The PDK used here is ASAP7 with modified .lib files: the timing, capacitance and power values were changed, while the .lef, .gds and wire RC files are unchanged. All results below are for the modified .lib, and differ from what the original PDK gives.

## src/rtl/fetch_sequencer_pkg.sv

```systemverilog
// -----------------------------------------------------------------------------
// fetch_sequencer_pkg
// Shared definitions for the instruction-fetch sequencer and the debug unit:
// state encodings (visible on the o_state debug port) and the command bytes
// accepted over the debug UART.
// -----------------------------------------------------------------------------
package fetch_sequencer_pkg;

   localparam int STATE_W = 3;

   typedef enum logic [STATE_W-1:0] {
      ST_IDLE = 3'd0,
      ST_LOAD = 3'd1,
      ST_RUN  = 3'd2,
      ST_STEP = 3'd3,
      ST_DONE = 3'd4
   } state_t;

   localparam logic [7:0] CMD_LOAD  = 8'h4C;  // 'L'
   localparam logic [7:0] CMD_CONT  = 8'h43;  // 'C'
   localparam logic [7:0] CMD_STEP  = 8'h53;  // 'S'
   localparam logic [7:0] CMD_NEXT  = 8'h4E;  // 'N'
   localparam logic [7:0] CMD_RESET = 8'h52;  // 'R'

   // True when a received byte is present this cycle and equals the command.
   function automatic logic is_cmd(input logic vld, input logic [7:0] rx_byte,
                                   input logic [7:0] cmd);
      return vld && (rx_byte == cmd);
   endfunction

endpackage

```

## src/rtl/fetch_sequencer_if.sv

```systemverilog
// -----------------------------------------------------------------------------
// fetch_sequencer_if
// Bundles the sequencer's bus signals: UART RX byte stream, the instruction
// seen by the fetch stage, PC control, instruction-memory write port and the
// debug/status outputs.
//   master : the sequencer (drives o_*, samples i_*)
//   slave  : the environment (UART, fetch stage, memory, debug unit)
// -----------------------------------------------------------------------------
interface fetch_sequencer_if
   import fetch_sequencer_pkg::*;
#(
   parameter int LEN    = 32,
   parameter int ADDR_W = 11
);
   logic [7:0]         i_rx_data;
   logic               i_rx_valid;
   logic [LEN-1:0]     i_instruccion;
   logic               o_pc_enable;
   logic               o_pc_flush;
   logic               o_imem_we;
   logic [ADDR_W-1:0]  o_imem_addr;
   logic [LEN-1:0]     o_imem_data;
   logic [STATE_W-1:0] o_state;
   logic               o_load_ovf;
   logic [LEN-1:0]     o_cycle_count;

   modport master (
      input  i_rx_data, i_rx_valid, i_instruccion,
      output o_pc_enable, o_pc_flush, o_imem_we, o_imem_addr, o_imem_data,
             o_state, o_load_ovf, o_cycle_count
   );

   modport slave (
      output i_rx_data, i_rx_valid, i_instruccion,
      input  o_pc_enable, o_pc_flush, o_imem_we, o_imem_addr, o_imem_data,
             o_state, o_load_ovf, o_cycle_count
   );
endinterface

```

## src/rtl/fetch_sequencer_word_assembler.sv

```systemverilog
// -----------------------------------------------------------------------------
// fetch_sequencer_word_assembler
// Packs a byte stream MSB-first into LEN-bit words.
//   i_clk, i_rst   : clock, async active-high reset
//   i_clear        : restart packing at byte 0 (start of a load)
//   i_byte/i_valid : incoming byte and its strobe
//   o_word         : word being assembled (complete while o_word_valid=1)
//   o_word_valid   : one-cycle pulse, the cycle after the last byte's strobe
// -----------------------------------------------------------------------------
module fetch_sequencer_word_assembler #(
   parameter int LEN = 32
) (
   input  logic           i_clk,
   input  logic           i_rst,
   input  logic           i_clear,
   input  logic [7:0]     i_byte,
   input  logic           i_valid,
   output logic [LEN-1:0] o_word,
   output logic           o_word_valid
);
   localparam int BYTES = LEN / 8;
   localparam int BC_W  = (BYTES > 1) ? $clog2(BYTES) : 1;
   localparam logic [BC_W-1:0] LAST_BYTE = BC_W'(BYTES - 1);

   logic [BC_W-1:0] byte_ctr;
   logic [LEN-1:0]  shift_reg;
   logic            word_valid;

   always_ff @(posedge i_clk or posedge i_rst) begin
      if (i_rst) begin
         byte_ctr   <= '0;
         shift_reg  <= '0;
         word_valid <= 1'b0;
      end else begin
         word_valid <= 1'b0;
         if (i_clear) begin
            byte_ctr <= '0;
         end else if (i_valid) begin
            // Earlier bytes move toward the MSB end, so the first byte ends up on top.
            shift_reg <= (shift_reg << 8) | LEN'(i_byte);
            if (byte_ctr == LAST_BYTE) begin
               byte_ctr   <= '0;
               word_valid <= 1'b1;
            end else begin
               byte_ctr <= byte_ctr + 1'b1;
            end
         end
      end
   end

   assign o_word       = shift_reg;
   assign o_word_valid = word_valid;

endmodule

```

## src/rtl/fetch_sequencer.sv

```systemverilog
// -----------------------------------------------------------------------------
// fetch_sequencer
// Instruction-fetch controller. Loads instruction memory from the debug UART
// byte stream, then runs the fetch stage continuously ('C') or one instruction
// per 'N' in step mode ('S'). Stops on HALT_WORD; 'R' in DONE flushes the PC.
//   i_clk, i_rst        : clock, async active-high reset
//   bus.i_rx_data/valid : received UART byte and strobe
//   bus.i_instruccion   : instruction currently presented by the fetch stage
//   bus.o_pc_enable     : PC may advance this cycle
//   bus.o_pc_flush      : one-cycle pulse, PC back to 0
//   bus.o_imem_we/addr/data : instruction-memory write port
//   bus.o_state         : current FSM state (debug)
//   bus.o_load_ovf      : sticky, a load word was dropped because memory was full
//   bus.o_cycle_count   : cycles with o_pc_enable=1 since the last flush
// -----------------------------------------------------------------------------
module fetch_sequencer
   import fetch_sequencer_pkg::*;
#(
   parameter int             LEN       = 32,
   parameter int             ADDR_W    = 11,
   parameter logic [LEN-1:0] HALT_WORD = {LEN{1'b1}}
) (
   input logic               i_clk,
   input logic               i_rst,
   fetch_sequencer_if.master bus
);
   localparam logic [ADDR_W-1:0] ADDR_MAX = {ADDR_W{1'b1}};

   state_t             state, state_nx;
   logic [ADDR_W-1:0]  addr_ctr;
   logic               addr_full;
   logic               load_ovf;
   logic               step_flag;
   logic [LEN-1:0]     cycle_cnt;

   logic [LEN-1:0]     word;
   logic               word_valid;
   logic               asm_clear, asm_valid;
   logic               pc_enable, pc_flush, imem_we;
   logic               load_start, ovf_set, step_set, step_clr;
   logic               instr_halt, word_halt;

   fetch_sequencer_word_assembler #(.LEN(LEN)) u_asm (
      .i_clk        (i_clk),
      .i_rst        (i_rst),
      .i_clear      (asm_clear),
      .i_byte       (bus.i_rx_data),
      .i_valid      (asm_valid),
      .o_word       (word),
      .o_word_valid (word_valid)
   );

   always_ff @(posedge i_clk or posedge i_rst) begin
      if (i_rst) state <= ST_IDLE;
      else       state <= state_nx;
   end

   always_comb begin
      state_nx   = state;
      pc_enable  = 1'b0;
      pc_flush   = 1'b0;
      imem_we    = 1'b0;
      asm_clear  = 1'b0;
      asm_valid  = 1'b0;
      load_start = 1'b0;
      ovf_set    = 1'b0;
      step_set   = 1'b0;
      step_clr   = 1'b0;
      instr_halt = (bus.i_instruccion == HALT_WORD);
      word_halt  = (word == HALT_WORD);
      case (state)
         ST_IDLE: begin
            if (is_cmd(bus.i_rx_valid, bus.i_rx_data, CMD_LOAD)) begin
               state_nx   = ST_LOAD;
               asm_clear  = 1'b1;
               load_start = 1'b1;
            end else if (is_cmd(bus.i_rx_valid, bus.i_rx_data, CMD_CONT)) begin
               state_nx = ST_RUN;
            end else if (is_cmd(bus.i_rx_valid, bus.i_rx_data, CMD_STEP)) begin
               state_nx = ST_STEP;
            end
         end
         ST_LOAD: begin
            // A byte arriving alongside the final HALT write belongs to the next
            // command, not to a new word.
            asm_valid = bus.i_rx_valid && !(word_valid && word_halt);
            if (word_valid) begin
               if (addr_full) ovf_set = 1'b1;
               else           imem_we = 1'b1;
               if (word_halt) state_nx = ST_IDLE;
            end
         end
         ST_RUN: begin
            if (instr_halt) state_nx  = ST_DONE;
            else            pc_enable = 1'b1;
         end
         ST_STEP: begin
            if (step_flag) begin
               step_clr = 1'b1;
               if (instr_halt) state_nx  = ST_DONE;
               else            pc_enable = 1'b1;
            end else if (is_cmd(bus.i_rx_valid, bus.i_rx_data, CMD_NEXT)) begin
               step_set = 1'b1;
            end
         end
         ST_DONE: begin
            if (is_cmd(bus.i_rx_valid, bus.i_rx_data, CMD_RESET)) begin
               pc_flush = 1'b1;
               state_nx = ST_IDLE;
            end
         end
         default: state_nx = ST_IDLE;
      endcase
   end

   always_ff @(posedge i_clk or posedge i_rst) begin
      if (i_rst) begin
         addr_ctr  <= '0;
         addr_full <= 1'b0;
         load_ovf  <= 1'b0;
         step_flag <= 1'b0;
         cycle_cnt <= '0;
      end else begin
         if (load_start) begin
            addr_ctr  <= '0;
            addr_full <= 1'b0;
         end else if (imem_we) begin
            // The last slot saturates the counter instead of wrapping onto word 0.
            if (addr_ctr == ADDR_MAX) addr_full <= 1'b1;
            else                      addr_ctr  <= addr_ctr + 1'b1;
         end
         if (ovf_set) load_ovf <= 1'b1;
         if (step_clr)      step_flag <= 1'b0;
         else if (step_set) step_flag <= 1'b1;
         if (pc_flush)       cycle_cnt <= '0;
         else if (pc_enable) cycle_cnt <= cycle_cnt + 1'b1;
      end
   end

   assign bus.o_pc_enable   = pc_enable;
   assign bus.o_pc_flush    = pc_flush;
   assign bus.o_imem_we     = imem_we;
   assign bus.o_imem_addr   = addr_ctr;
   assign bus.o_imem_data   = word;
   assign bus.o_state       = state;
   assign bus.o_load_ovf    = load_ovf;
   assign bus.o_cycle_count = cycle_cnt;

endmodule

```

## src/flat_wrapper.sv

```systemverilog
// flat-port wrapper written by rule: the top's interface ports become plain ports
module fetch_sequencer_flat import fetch_sequencer_pkg::*;
#(
   parameter int             LEN       = 32,
   parameter int             ADDR_W    = 11,
   parameter logic [LEN-1:0] HALT_WORD = {LEN{1'b1}}
)
  (i_clk, i_rst, bus_i_rx_data, bus_i_rx_valid, bus_i_instruccion, bus_o_pc_enable, bus_o_pc_flush, bus_o_imem_we, bus_o_imem_addr, bus_o_imem_data, bus_o_state, bus_o_load_ovf, bus_o_cycle_count);
  fetch_sequencer_if #(.LEN(LEN), .ADDR_W(ADDR_W)) bus_i ();
  input logic i_clk;
  input logic i_rst;
  input wire logic [$bits(bus_i.i_rx_data)-1:0] bus_i_rx_data;
  input wire logic [$bits(bus_i.i_rx_valid)-1:0] bus_i_rx_valid;
  input wire logic [$bits(bus_i.i_instruccion)-1:0] bus_i_instruccion;
  output wire logic [$bits(bus_i.o_pc_enable)-1:0] bus_o_pc_enable;
  output wire logic [$bits(bus_i.o_pc_flush)-1:0] bus_o_pc_flush;
  output wire logic [$bits(bus_i.o_imem_we)-1:0] bus_o_imem_we;
  output wire logic [$bits(bus_i.o_imem_addr)-1:0] bus_o_imem_addr;
  output wire logic [$bits(bus_i.o_imem_data)-1:0] bus_o_imem_data;
  output wire logic [$bits(bus_i.o_state)-1:0] bus_o_state;
  output wire logic [$bits(bus_i.o_load_ovf)-1:0] bus_o_load_ovf;
  output wire logic [$bits(bus_i.o_cycle_count)-1:0] bus_o_cycle_count;
  assign bus_i.i_rx_data = bus_i_rx_data;
  assign bus_i.i_rx_valid = bus_i_rx_valid;
  assign bus_i.i_instruccion = bus_i_instruccion;
  assign bus_o_pc_enable = bus_i.o_pc_enable;
  assign bus_o_pc_flush = bus_i.o_pc_flush;
  assign bus_o_imem_we = bus_i.o_imem_we;
  assign bus_o_imem_addr = bus_i.o_imem_addr;
  assign bus_o_imem_data = bus_i.o_imem_data;
  assign bus_o_state = bus_i.o_state;
  assign bus_o_load_ovf = bus_i.o_load_ovf;
  assign bus_o_cycle_count = bus_i.o_cycle_count;
  fetch_sequencer #(.LEN(LEN), .ADDR_W(ADDR_W), .HALT_WORD(HALT_WORD)) u_core (.i_clk(i_clk), .i_rst(i_rst), .bus(bus_i));
endmodule
```

## config.mk

```make
export PLATFORM = asap7
export DESIGN_NAME = fetch_sequencer_flat
export DESIGN_NICKNAME = d
export VERILOG_FILES = /design/src/rtl/fetch_sequencer_pkg.sv /design/src/rtl/fetch_sequencer_if.sv /design/src/rtl/fetch_sequencer_word_assembler.sv /design/src/rtl/fetch_sequencer.sv /design/src/flat_wrapper.sv
export SDC_FILE = /design/constraint.sdc
export NUM_CORES = 1
export LEC_CHECK = 0
export ABC_AREA = 1
export BUFFER_PORTS_ARGS = -buffer_cell BUFx2_ASAP7_75t_R
export CORE_MARGIN = 1
export CORE_UTILIZATION = 49
export CORNER = TC
export DETAILED_ROUTE_END_ITERATION = 16
export PLACE_DENSITY = 0.8
export SKIP_LAST_GASP = 1
export SLEW_MARGIN = 20
export SYNTH_ARGS = -nofsm -noshare
export SYNTH_HDL_FRONTEND = slang
export SYNTH_SLANG_ARGS = --single-unit
export TC_NLDM_LIB_FILES = /design/modified/asap7sc7p5t_AO_RVT_TT_nldm_211120.lib /design/modified/asap7sc7p5t_INVBUF_RVT_TT_nldm_220122.lib /design/modified/asap7sc7p5t_OA_RVT_TT_nldm_211120.lib /design/modified/asap7sc7p5t_SIMPLE_RVT_TT_nldm_211120.lib /design/modified/asap7sc7p5t_SEQ_RVT_TT_nldm_220123.lib
```

## constraint.sdc

```tcl
# times in ps, capacitances in fF
create_clock -name i_clk -period 200 [get_ports i_clk]
set_input_delay 0 -clock i_clk [delete_from_list [all_inputs] [get_ports i_clk]]
set_output_delay 0 -clock i_clk [all_outputs]
set_load 5 [all_outputs]
```

## asap7_excerpts/config.mk

```make
# Some lines of asap7/config.mk
# A value set with ?= is a default, which the design's own settings replace.
export DONT_USE_CELLS          = *x1p*_ASAP7* *xp*_ASAP7*
export DONT_USE_CELLS          += SDF* ICG*
export IO_PLACER_H             ?= M4
export IO_PLACER_V             ?= M5
export PLACE_DENSITY ?= 0.60
export MIN_ROUTING_LAYER       ?= M2
export MIN_CLK_ROUTING_LAYER   ?= M4
export MAX_ROUTING_LAYER       ?= M7
```

## asap7_excerpts/tech.lef

```lef
# Some lines of asap7/lef/asap7_tech_1x_201209.lef
LAYER M1
  TYPE ROUTING ;
  DIRECTION VERTICAL ;
  PITCH 0.036 ;
  WIDTH 0.018 ;
END M1
LAYER M2
  TYPE ROUTING ;
  DIRECTION HORIZONTAL ;
  WIDTH 0.018 ;
  PITCH 0.045 0.036 ;
END M2
LAYER M3
  TYPE ROUTING ;
  DIRECTION VERTICAL ;
  PITCH 0.036 ;
  WIDTH 0.018 ;
END M3
LAYER M4
  TYPE ROUTING ;
  DIRECTION HORIZONTAL ;
  PITCH 0.048 ;
  WIDTH 0.024 ;
END M4
LAYER M5
  TYPE ROUTING ;
  DIRECTION VERTICAL ;
  PITCH 0.048 ;
  WIDTH 0.024 ;
END M5
LAYER M6
  TYPE ROUTING ;
  DIRECTION HORIZONTAL ;
  PITCH 0.064 ;
  WIDTH 0.032 ;
END M6
LAYER M7
  TYPE ROUTING ;
  DIRECTION VERTICAL ;
  PITCH 0.064 ;
  WIDTH 0.032 ;
  TYPE ROUTING ;
  DIRECTION VERTICAL ;
END M7
# Some lines of asap7/lef/asap7sc7p5t_28_R_1x_220121a.lef
SITE asap7sc7p5t
  CLASS CORE ;
  SIZE 0.054 BY 0.270 ;
END asap7sc7p5t
```

## asap7_excerpts/setRC.tcl

```tcl
# Some lines of asap7/setRC.tcl
# kohm/um and fF/um, for estimates until the routed wires are extracted.
set_layer_rc -layer M2 -resistance 4.62311E-02 -capacitance 1.84542E-01
set_layer_rc -layer M3 -resistance 3.63251E-02 -capacitance 1.53955E-01
set_layer_rc -layer M4 -resistance 2.03083E-02 -capacitance 1.89434E-01
set_layer_rc -layer M5 -resistance 1.93005E-02 -capacitance 1.71593E-01
set_layer_rc -layer M6 -resistance 1.18619E-02 -capacitance 1.76146E-01
set_layer_rc -layer M7 -resistance 1.25311E-02 -capacitance 1.47030E-01
set_wire_rc -signal -resistance 3.23151E-02 -capacitance 1.73323E-01
set_wire_rc -clock -resistance 5.13971E-02 -capacitance 1.44549E-01
```

## asap7_excerpts/modified/cells.lib

```liberty
/* Modified .lib (not the original ASAP7 values) */
/* An excerpt, not the whole library; the values are the modified ones that the flow read. Cells:
   for some kinds of gate, the type with the most instances after synthesis. Some cells of the worst
   setup path after layout are included. Delay tables are given for some arcs of that path, cut to
   the rows and columns near its slews and loads. Further tables are examples, with their first few
   index points only. Units and nominal conditions, the same in each file, are given once.
   Everything else is left out. */
/* /design/modified/asap7sc7p5t_AO_RVT_TT_nldm_211120.lib (modified) */
library (asap7sc7p5t_AO_RVT_TT_nldm_211120) {
  delay_model : table_lookup;
  capacitive_load_unit (1,ff);
  leakage_power_unit : "1pW";
  time_unit : "1ps";
  voltage_unit : "1V";
  input_threshold_pct_fall : 50;
  input_threshold_pct_rise : 50;
  nom_voltage : 0.7;
  output_threshold_pct_fall : 50;
  output_threshold_pct_rise : 50;
  slew_lower_threshold_pct_fall : 10;
  slew_lower_threshold_pct_rise : 10;
  slew_upper_threshold_pct_fall : 90;
  slew_upper_threshold_pct_rise : 90;
  lu_table_template (delay_template_7x7_x1) {
    variable_1 : input_net_transition;
    variable_2 : total_output_net_capacitance;
  }
  cell (AO21x1_ASAP7_75t_R) {
    area : 0.08748;
    leakage_power () {
      value : 140.746;
    }
    pin (Y) {
      direction : output;
      function : "(A1 * A2) + (B)";
      timing () {
        related_pin : "A1";
        timing_sense : positive_unate;
        timing_type : combinational;
        cell_rise (delay_template_7x7_x1) {
          index_1 ("5, 10");
          index_2 ("0.72, 1.44, 2.88");
          values ( \
            "14.6408, 17.5144, 22.7361", \
            "15.6136, 18.4858, 23.7027" \
          );
        }
      }
    }
    pin (A1) {
      direction : input;
      capacitance : 0.689471;
    }
    pin (A2) {
      direction : input;
      capacitance : 0.706825;
    }
    pin (B) {
      direction : input;
      capacitance : 0.707714;
    }
  }
}
/* /design/modified/asap7sc7p5t_INVBUF_RVT_TT_nldm_220122.lib (modified) */
library (asap7sc7p5t_INVBUF_RVT_TT_nldm_211120) {
  lu_table_template (delay_template_7x7_x1) {
    variable_1 : input_net_transition;
    variable_2 : total_output_net_capacitance;
  }
  cell (BUFx10_ASAP7_75t_R) {
    area : 0.20412;
    pin (Y) {
      direction : output;
      function : "A";
      timing () {
        related_pin : "A";
        timing_sense : positive_unate;
        timing_type : combinational;
        cell_fall (delay_template_7x7_x1) {
          index_1 ("20, 40");
          index_2 ("11.52, 23.04, 46.08");
          values ( \
            "23.8087, 27.6675, 34.3725", \
            "29.3628, 33.2142, 39.8899" \
          );
        }
      }
    }
    pin (A) {
      direction : input;
      capacitance : 1.11038;
    }
  }
  cell (BUFx3_ASAP7_75t_R) {
    area : 0.08748;
    leakage_power () {
      value : 178.033;
    }
    pin (Y) {
      direction : output;
      function : "A";
    }
    pin (A) {
      direction : input;
      capacitance : 0.579223;
    }
  }
  cell (INVx1_ASAP7_75t_R) {
    area : 0.04374;
    leakage_power () {
      value : 72.1339;
    }
    pin (Y) {
      direction : output;
      function : "!A";
    }
    pin (A) {
      direction : input;
      capacitance : 0.731515;
    }
  }
  cell (INVx2_ASAP7_75t_R) {
    area : 0.05832;
    pin (Y) {
      direction : output;
      function : "!A";
      timing () {
        related_pin : "A";
        timing_sense : negative_unate;
        timing_type : combinational;
        cell_rise (delay_template_7x7_x1) {
          index_1 ("20, 40, 80");
          index_2 ("1.44, 2.88, 5.76");
          values ( \
            "7.30666, 9.78067, 13.7151", \
            "9.81347, 13.2551, 18.3554", \
            "13.2164, 17.9801, 25.1462" \
          );
        }
      }
    }
    pin (A) {
      direction : input;
      capacitance : 1.40752;
    }
  }
}
/* /design/modified/asap7sc7p5t_OA_RVT_TT_nldm_211120.lib (modified) */
library (asap7sc7p5t_OA_RVT_TT_nldm_211120) {
  lu_table_template (delay_template_7x7_x1) {
    variable_1 : input_net_transition;
    variable_2 : total_output_net_capacitance;
  }
  power_lut_template (power_template_7x7_x1) {
    variable_1 : input_transition_time;
    variable_2 : total_output_net_capacitance;
  }
  cell (OAI21x1_ASAP7_75t_R) {
    area : 0.11664;
    leakage_power () {
      value : 214.33;
    }
    pin (Y) {
      direction : output;
      function : "(!A1 * !A2) + (!B)";
      timing () {
        related_pin : "A2";
        timing_sense : negative_unate;
        timing_type : combinational;
        cell_rise (delay_template_7x7_x1) {
          index_1 ("5, 10, 20, 40");
          index_2 ("0.72, 1.44, 2.88, 5.76, 11.52");
          values ( \
            "6.92257, 8.82276, 12.5937, 20.0676, 35.0042", \
            "7.8329, 9.73838, 13.5227, 21.0162, 35.9495", \
            "9.48606, 11.5298, 15.3136, 22.8136, 37.7241", \
            "11.9065, 14.346, 18.6986, 26.3945, 41.4284" \
          );
        }
      }
      internal_power () {
        related_pin : "B";
        when : "(!A1 * A2)";
        rise_power (power_template_7x7_x1) {
          index_1 ("5, 10, 20");
          index_2 ("0.72, 1.44, 2.88");
          values ( \
            "0.41822, 0.422712, 0.429929", \
            "0.406038, 0.414173, 0.41713", \
            "0.400744, 0.403121, 0.4125" \
          );
        }
      }
    }
    pin (A1) {
      direction : input;
      capacitance : 1.0679;
    }
    pin (A2) {
      direction : input;
      capacitance : 0.914397;
    }
    pin (B) {
      direction : input;
      capacitance : 1.20066;
    }
  }
}
/* /design/modified/asap7sc7p5t_SIMPLE_RVT_TT_nldm_211120.lib (modified) */
library (asap7sc7p5t_SIMPLE_RVT_TT_nldm_211120) {
  lu_table_template (delay_template_7x7_x1) {
    variable_1 : input_net_transition;
    variable_2 : total_output_net_capacitance;
  }
  power_lut_template (power_template_7x7_x1) {
    variable_1 : input_transition_time;
    variable_2 : total_output_net_capacitance;
  }
  cell (AND2x2_ASAP7_75t_R) {
    area : 0.08748;
    leakage_power () {
      value : 224.679;
    }
    pin (Y) {
      direction : output;
      function : "(A * B)";
      timing () {
        related_pin : "B";
        timing_sense : positive_unate;
        timing_type : combinational;
        cell_rise (delay_template_7x7_x1) {
          index_1 ("5, 10, 20");
          index_2 ("1.44, 2.88, 5.76");
          values ( \
            "12.4079, 14.7198, 18.7473", \
            "13.4669, 15.7743, 19.7875", \
            "15.4177, 17.7081, 21.7331" \
          );
        }
      }
    }
    pin (A) {
      direction : input;
      capacitance : 0.473659;
    }
    pin (B) {
      direction : input;
      capacitance : 0.515796;
    }
  }
  cell (NAND2x1_ASAP7_75t_R) {
    area : 0.08748;
    leakage_power () {
      value : 128.642;
    }
    pin (Y) {
      direction : output;
      function : "(!A) + (!B)";
      timing () {
        related_pin : "B";
        timing_sense : negative_unate;
        timing_type : combinational;
        cell_fall (delay_template_7x7_x1) {
          index_1 ("10, 20");
          index_2 ("0.72, 1.44");
          values ( \
            "6.51498, 8.2196", \
            "8.17264, 10.487" \
          );
        }
      }
      internal_power () {
        related_pin : "B";
        rise_power (power_template_7x7_x1) {
          index_1 ("5, 10, 20");
          index_2 ("0.72, 1.44");
          values ( \
            "0.201651, 0.209672", \
            "0.193718, 0.200002", \
            "0.18587, 0.190652" \
          );
        }
      }
    }
    pin (A) {
      direction : input;
      capacitance : 1.109;
    }
    pin (B) {
      direction : input;
      capacitance : 1.10917;
    }
  }
  cell (NOR2x1_ASAP7_75t_R) {
    area : 0.08748;
    leakage_power () {
      value : 76.3184;
    }
    pin (Y) {
      direction : output;
      function : "(!A * !B)";
    }
    pin (A) {
      direction : input;
      capacitance : 1.06144;
    }
    pin (B) {
      direction : input;
      capacitance : 1.07821;
    }
  }
  cell (NOR2x2_ASAP7_75t_R) {
    area : 0.1458;
    pin (Y) {
      direction : output;
      function : "(!A * !B)";
      timing () {
        related_pin : "B";
        timing_sense : negative_unate;
        timing_type : combinational;
        cell_fall (delay_template_7x7_x1) {
          index_1 ("10, 20, 40");
          index_2 ("1.44, 2.88, 5.76");
          values ( \
            "9.72451, 12.3274, 17.4904", \
            "12.512, 15.8417, 21.2176", \
            "16.3432, 20.926, 27.9234" \
          );
        }
      }
    }
    pin (A) {
      direction : input;
      capacitance : 2.04664;
    }
    pin (B) {
      direction : input;
      capacitance : 2.17388;
    }
  }
  cell (OR2x2_ASAP7_75t_R) {
    area : 0.08748;
    leakage_power () {
      value : 219.272;
    }
    pin (Y) {
      direction : output;
      function : "(A) + (B)";
      timing () {
        related_pin : "A";
        timing_sense : positive_unate;
        timing_type : combinational;
        cell_rise (delay_template_7x7_x1) {
          index_1 ("5, 10, 20");
          index_2 ("1.44, 2.88");
          values ( \
            "20.1853, 23.8659", \
            "22.11, 25.808", \
            "25.7837, 29.434" \
          );
        }
      }
    }
    pin (A) {
      direction : input;
      capacitance : 0.440844;
    }
    pin (B) {
      direction : input;
      capacitance : 0.453065;
    }
  }
  cell (TIEHIx1_ASAP7_75t_R) {
    area : 0.04374;
    leakage_power () {
      value : 1.15742;
    }
    pin (H) {
      direction : output;
      function : "1";
    }
  }
  cell (XOR2x2_ASAP7_75t_R) {
    area : 0.16038;
    leakage_power () {
      value : 210.58;
    }
    pin (Y) {
      direction : output;
      function : "(A * !B) + (!A * B)";
      timing () {
        related_pin : "A";
        timing_sense : positive_unate;
        timing_type : combinational;
        when : "!B";
        cell_rise (delay_template_7x7_x1) {
          index_1 ("5, 10, 20");
          index_2 ("1.44, 2.88, 5.76");
          values ( \
            "22.6214, 26.4579, 33.033", \
            "23.806, 27.6399, 34.2149", \
            "26.0026, 29.8185, 36.3706" \
          );
        }
      }
    }
    pin (A) {
      direction : input;
      capacitance : 0.801128;
    }
    pin (B) {
      direction : input;
      capacitance : 0.845667;
    }
  }
}
/* /design/modified/asap7sc7p5t_SEQ_RVT_TT_nldm_220123.lib (modified) */
library (asap7sc7p5t_SEQ_RVT_TT_nldm_220123) {
  lu_table_template (delay_template_7x7) {
    variable_1 : input_net_transition;
    variable_2 : total_output_net_capacitance;
  }
  power_lut_template (passive_power_template_7x1) {
    variable_1 : input_transition_time;
  }
  cell (DFFASRHQNx1_ASAP7_75t_R) {
    area : 0.37908;
    leakage_power () {
      value : 346.266;
    }
    pin (QN) {
      direction : output;
      function : "IQN";
      timing () {
        related_pin : "CLK";
        timing_sense : non_unate;
        timing_type : rising_edge;
        cell_fall (delay_template_7x7) {
          index_1 ("10, 20, 40");
          index_2 ("1.44, 2.88, 5.76");
          values ( \
            "61.6536, 71.0138, 84.8457", \
            "65.1134, 74.4754, 88.3098", \
            "70.9484, 80.3131, 94.1517" \
          );
        }
      }
    }
    pin (CLK) {
      direction : input;
      capacitance : 0.430496;
      internal_power () {
        when : "(!D * !RESETN * !SETN * !QN)";
        rise_power (passive_power_template_7x1) {
          index_1 ("5, 10, 20");
          values ( \
            "0.312406, 0.309006, 0.303297" \
          );
        }
      }
    }
    pin (D) {
      direction : input;
      capacitance : 0.522361;
    }
    pin (RESETN) {
      direction : input;
      capacitance : 0.688005;
    }
    pin (SETN) {
      direction : input;
      capacitance : 1.00389;
    }
    ff (IQN,IQNN) {
      clear : "!SETN";
      clocked_on : "CLK";
      next_state : "!D";
      preset : "!RESETN";
    }
  }
}
```

Results with the modified .lib:
Use of the excerpt's cells after synthesis
Cells by type
  INVx1: count 109, area 4.768 µm²
  OAI21x1: count 107, area 12.480 µm²
  NAND2x1: count 88, area 7.698 µm²
  DFFASRHQNx1: count 84, area 31.843 µm²
  AND2x2: count 77, area 6.736 µm²
  INVx2: count 20, area 1.166 µm²
  XOR2x2: count 18, area 2.887 µm²
  AO21x1: count 10, area 0.875 µm²
  BUFx3: count 8, area 0.700 µm²
  NOR2x1: count 3, area 0.262 µm²
  OR2x2: count 2, area 0.175 µm²
  TIEHIx1: count 1, area 0.044 µm²
  types not in the excerpt (13): count 116, area 12.291 µm²
  all cells: count 643, area 81.925 µm²

Worst setup path after layout, arc by arc
With extracted wires. A load is pins plus wire; the timer also models wire resistance, so a delay can differ from the table's value at that load.
Launch
  path type: register -> register
  clock arrival at the launching flip-flop: 50.1 ps
Arc by arc
  DFFASRHQNx1: pins CLK->QN, transitions rise->fall, input wire delay 0.0 ps, input slew 22.4 ps, load capacitance 2.23 fF, cell delay 70.9 ps, arrival at the output 121.0 ps
  INVx2: pins A->Y, transitions fall->rise, input wire delay 0.3 ps, input slew 35.2 ps, load capacitance 1.44 fF, cell delay 9.2 ps, arrival at the output 130.4 ps
  AND2x2: pins B->Y, transitions rise->rise, input wire delay 0.1 ps, input slew 10.2 ps, load capacitance 0.53 fF, cell delay 12.0 ps, arrival at the output 142.6 ps
  AND2x2: pins B->Y, transitions rise->rise, input wire delay 0.0 ps, input slew 5.0 ps, load capacitance 0.56 fF, cell delay 11.0 ps, arrival at the output 153.6 ps
  AND3x1: pins B->Y, transitions rise->rise, input wire delay 0.0 ps, input slew 5.1 ps, load capacitance 1.60 fF, cell delay 17.5 ps, arrival at the output 171.1 ps
  NAND2x1: pins B->Y, transitions rise->fall, input wire delay 0.2 ps, input slew 13.1 ps, load capacitance 1.02 fF, cell delay 7.8 ps, arrival at the output 179.2 ps
  OAI21x1: pins A2->Y, transitions fall->rise, input wire delay 0.1 ps, input slew 8.9 ps, load capacitance 2.96 fF, cell delay 13.4 ps, arrival at the output 192.6 ps
  NOR2x2: pins B->Y, transitions rise->fall, input wire delay 0.3 ps, input slew 22.1 ps, load capacitance 5.36 fF, cell delay 20.9 ps, arrival at the output 213.9 ps
  BUFx10: pins A->Y, transitions fall->fall, input wire delay 0.4 ps, input slew 27.2 ps, load capacitance 17.92 fF, cell delay 25.0 ps, arrival at the output 239.2 ps
  OAI21x1: pins A2->Y, transitions fall->rise, input wire delay 7.0 ps, input slew 28.5 ps, load capacitance 0.78 fF, cell delay 10.7 ps, arrival at the output 256.9 ps
End of the path
  arrival time: 257.0 ps
  data required time: 233.6 ps
  setup slack: -23.4 ps

Results with the modified .lib:
==> flow_summary.json <==
{
  "ff2ff_path_depth": 9,
  "yosys.cell_count.top_type": "INVx1",
  "cp-start-kind": "flop",
  "fill_cells": 781,
  "grt_util_all_layers_pct": 10.91,
  "drt-m2-wl_um": 689,
  "cp.required_ps": 234,
  "syn_to_final_growth_pct": 52.59,
  "tightest_slew_ps": 69.06,
  "worst-path-buf-inv": 2,
  "syn-instance-count": 643,
  "synth_top_area_share_pct": 38.87,
  "placed_area_um2": 113.2,
  "routed_wirelength_mm": 1.997,
  "m4WireLength_um": 214,
  "yosysSeqAreaShare_pct": 38.87,
  "p_total_mw": 3.641,
  "grt_max_degree": 39,
  "cts.sinks": 84,
  "slew_violations": 0,
  "dp_hpwl_mm": 1.409,
  "power_density_mw_per_mm2": 29130,
  "ant_nets": 0,
  "critPathLaunch": "u_core.u_asm.o_word[23]$_DFFE_PP0P_",
  "die_w_um": 14.93,
  "final_hold_viol_count": 0,
  "cts.clk_slew.worst_paths_ps": 22,
  "layout-drive-gt1-share_pct": 52.20,
  "critPathSlowestCell": "DFFASRHQNx1",
  "worst_clock_skew_ps": 4.520,
  "grt_pass1_vias": 6904,
  "vias": 7115,
  "cp-endpoint": "u_core.u_asm.o_word[8]$_DFFE_PP0P_",
  "gp_congestion": 0.5754,
  "pin_count": 125,
  "slew_headroom_pct": 78.42,
  "synth_ff_type": "DFFASRHQNx1",
  "first_pass_iters": 4,
  "synthTopCellsByArea": "DFFASRHQNx1 39%, OAI21x1 15%, NAND2x1 9.4%",
  "drtIter0Drc": 164,
  "core_area_um2": 163.1,
  "cap_viol_max_count": 0,
  "overflow": 0,
  "cts_root_buf": "BUFx4",
  "route.m3.wl_mm": 1.046,
  "clock.fmax_mhz": 4477,
  "cp.arrival_ps": 257,
  "slowest_delay_ps": 71,
  "antenna_cells": 0,
  "routed_via_density": 6.009,
  "grt_first_pass_wirelength_mm": 3.200,
  "setup_ws_ps": -23.38,
  "violations": "negative setup slack",
  "irDropWorstVdd_mv": 10.11,
  "min_period_over_period_pct": 111.7,
  "remaining_drc_errors": 0,
  "cts_buffer_depth": 2,
  "regToRegStartpoint": "u_core.u_asm.o_word[23]$_DFFE_PP0P_",
  "cpLargestDelayFamily": "flip-flops",
  "yosysWarningCount": 1,
  "die_area_um2": 222.9,
  "fin_area_um2": 125.0,
  "wl_per_cell_um": 1.687,
  "yosysTopAreaCell": "DFFASRHQNx1",
  "r2r_end": "u_core.u_asm.o_word[8]$_DFFE_PP0P_",
  "rows": 47,
  "ys_top_cells_by_count": "109 x INVx1, 107 x OAI21x1, 88 x NAND2x1",
  "syn_area_per_cell_um2": 0.1274,
  "r2r_slack_ps": -23,
  "clk_latency_ps": 51,
  "outcome": "finished with violations",
  "yosys_register_bits": 84,
  "cts_inserted_buffers": 9,
  "io_buffers": 124,
  "p_leak_nw": 145.4,
  "post-place-cells": 1096,
  "syn-cell-area_um2": 81.93,
  "min_path_type": "in -> reg",
  "rsz0062_at_grt": "true",
  "async_reset_ff_share_pct": 100.0,
  "crit_type": "reg -> reg",
  "cp.depth": 9,
  "synth.distinct_cells": 25,
  "start_util_pct": 50.23,
  "ctsHtreeMaxLevel": 3,
  "critPathCaptureType": "flop",
  "nNetsFinal": 1129,
  "fin_crit_ps": 223.4,
  "crit_path_max_fanout": 16,
  "cts_tree": "built",
  "instances_no_fill": 1184,
  "worstPathCellList": "INVx2 -> AND2x2 -> AND2x2 -> AND3x1 -> NAND2x1 -> OAI21x1 -> NOR2x2 -> BUFx10 -> OAI21x1",
  "setup_viol": 76,
  "die_h_um": 14.93
}
==> worst min-delay path by stage <==
stage,start,to,cells after the start
floorplan,bus_i_rx_data[6],u_core.u_asm.o_word[6]$_DFFE_PP0P_,2
global placement,i_rst,u_core.bus.o_imem_addr[4]$_DFFE_PP0P_,2
detailed placement,i_rst,u_core.bus.o_imem_addr[4]$_DFFE_PP0P_,2
CTS,bus_i_rx_data[0],u_core.u_asm.o_word[0]$_DFFE_PP0P_,6
global route,bus_i_rx_data[1],u_core.u_asm.o_word[1]$_DFFE_PP0P_,6
finish,bus_i_rx_valid,u_core.u_asm.byte_ctr[1]$_DFFE_PP0P_,6
==> worst min-delay path: stages <==
cell and delay (ps):
BUFx2 10, BUFx2 14, BUFx2 15, INVx1 9
OAI21x1 15, OAI21x1 6
==> timing repair <==
action / in CTS / in global routing
cloned: 9 / 0
gates resized for setup: 56 / 26
setup buffers: 18 / 10
hold buffers: 37 / 0
hold endpoints to repair: 97 / 0
pin swaps: 12 / 17
endpoints found under the setup margin: 75 / 85
==> area by class of cell <==
cell class	count	area, um2	area share, %
Multi-Input combinational cell	409	46.01	36.81
Inverter	130	6.415	5.132
Clock inverter	6	0.4957	0.3965
Timing Repair inverter	1	0.07290	0.05832
Timing Repair Buffer	367	32.83	26.27
Clock buffer	9	0.9185	0.7348
Sequential cell	84	31.84	25.47
Tie cell	84	3.674	2.939
Tap cell	94	2.741	2.193
==> metal layers <==
metal  global-route usage (%)  share of wire [%]
M2                      23.42                 35
M3                      23.36                 52
M4                      3.668                 11
M5                      2.465                2.3
M6                          0                  0
M7                          0                  0
==> per-stage QoR <==
stage | hold slack (ps) | setup TNS [ps] | utilization, % | worst slack [ps]
after floorplan | 1.285 | -1941 | - | -38.06
after global placement | 5.556 | -567.2 | 69.40 | -16.88
after detailed placement | 6.498 | -749.4 | 69.40 | -22.92
after CTS | 0.8977 | -958.0 | 75.13 | -19.09
after global routing | 0.7589 | -1793 | 76.65 | -28.57
final | 3.692 | -1224 | 76.65 | -23.38
==> kinds of logic after synthesis <==
group,after synthesis,synth area share [%]
compound gates,130,18.47
xor+xnor,19,3.720
buf+inv,150,9.753
flops,84,38.87
other cells,1,0.05339
simple gates,259,29.13
==> power breakdown <==
group | internal (mW) | total, mW | switching (mW)
Clock | 0.147 | 0.329 | 0.182
Sequential | 0.726 | 0.841 | 0.115
Combinational | 1.41 | 2.47 | 1.06
Total | 2.28 | 3.64 | 1.36
==> placed cells by master, fill, tap and decap left out, types with 3 or more instances in the layout <==
| cell type | Yosys | final |
|---|---|---|
| OAI21x1 | 107 | 107 |
| BUFx3 | 8 | 171 |
| AND4x1 | 25 | 25 |
| AND3x1 | 52 | 44 |
| NAND3x1 | 10 | 4 |
| BUFx2 | 8 | 158 |
| AOI21x1 | 3 | 3 |
| XOR2x2 | 18 | 18 |
| BUFx12f | 1 | 7 |
| DFFASRHQNx1 | 84 | 84 |
| NAND2x2 | 1 | 27 |
| NAND2x1 | 88 | 63 |
| TIEHIx1 | 1 | 84 |
| BUFx4f | 0 | 4 |
| INVx6 | 0 | 3 |
| NAND3x2 | 0 | 6 |
| AO21x1 | 10 | 10 |
| AND2x4 | 1 | 10 |
| AND3x4 | 0 | 8 |
| INVx3 | 1 | 3 |
| INVx1 | 109 | 86 |
| BUFx6f | 3 | 25 |
| BUFx4 | 0 | 9 |
| OAI22x1 | 9 | 9 |
| INVx2 | 20 | 44 |
| AND2x2 | 77 | 68 |
==> state kept, by name, summed over array words and instances, names as in the netlist <==
name                       flops
u_core.bus.o_cycle_count      32
u_core.u_asm.o_word           32
u_core.bus.o_imem_addr        11
u_core.bus.o_state             3
u_core.u_asm.byte_ctr          2
u_core.addr_full               1
u_core.bus.o_load_ovf          1
u_core.step_flag               1
u_core.u_asm.o_word_valid      1
No activity file was read; power rests on OpenSTA's default activity.
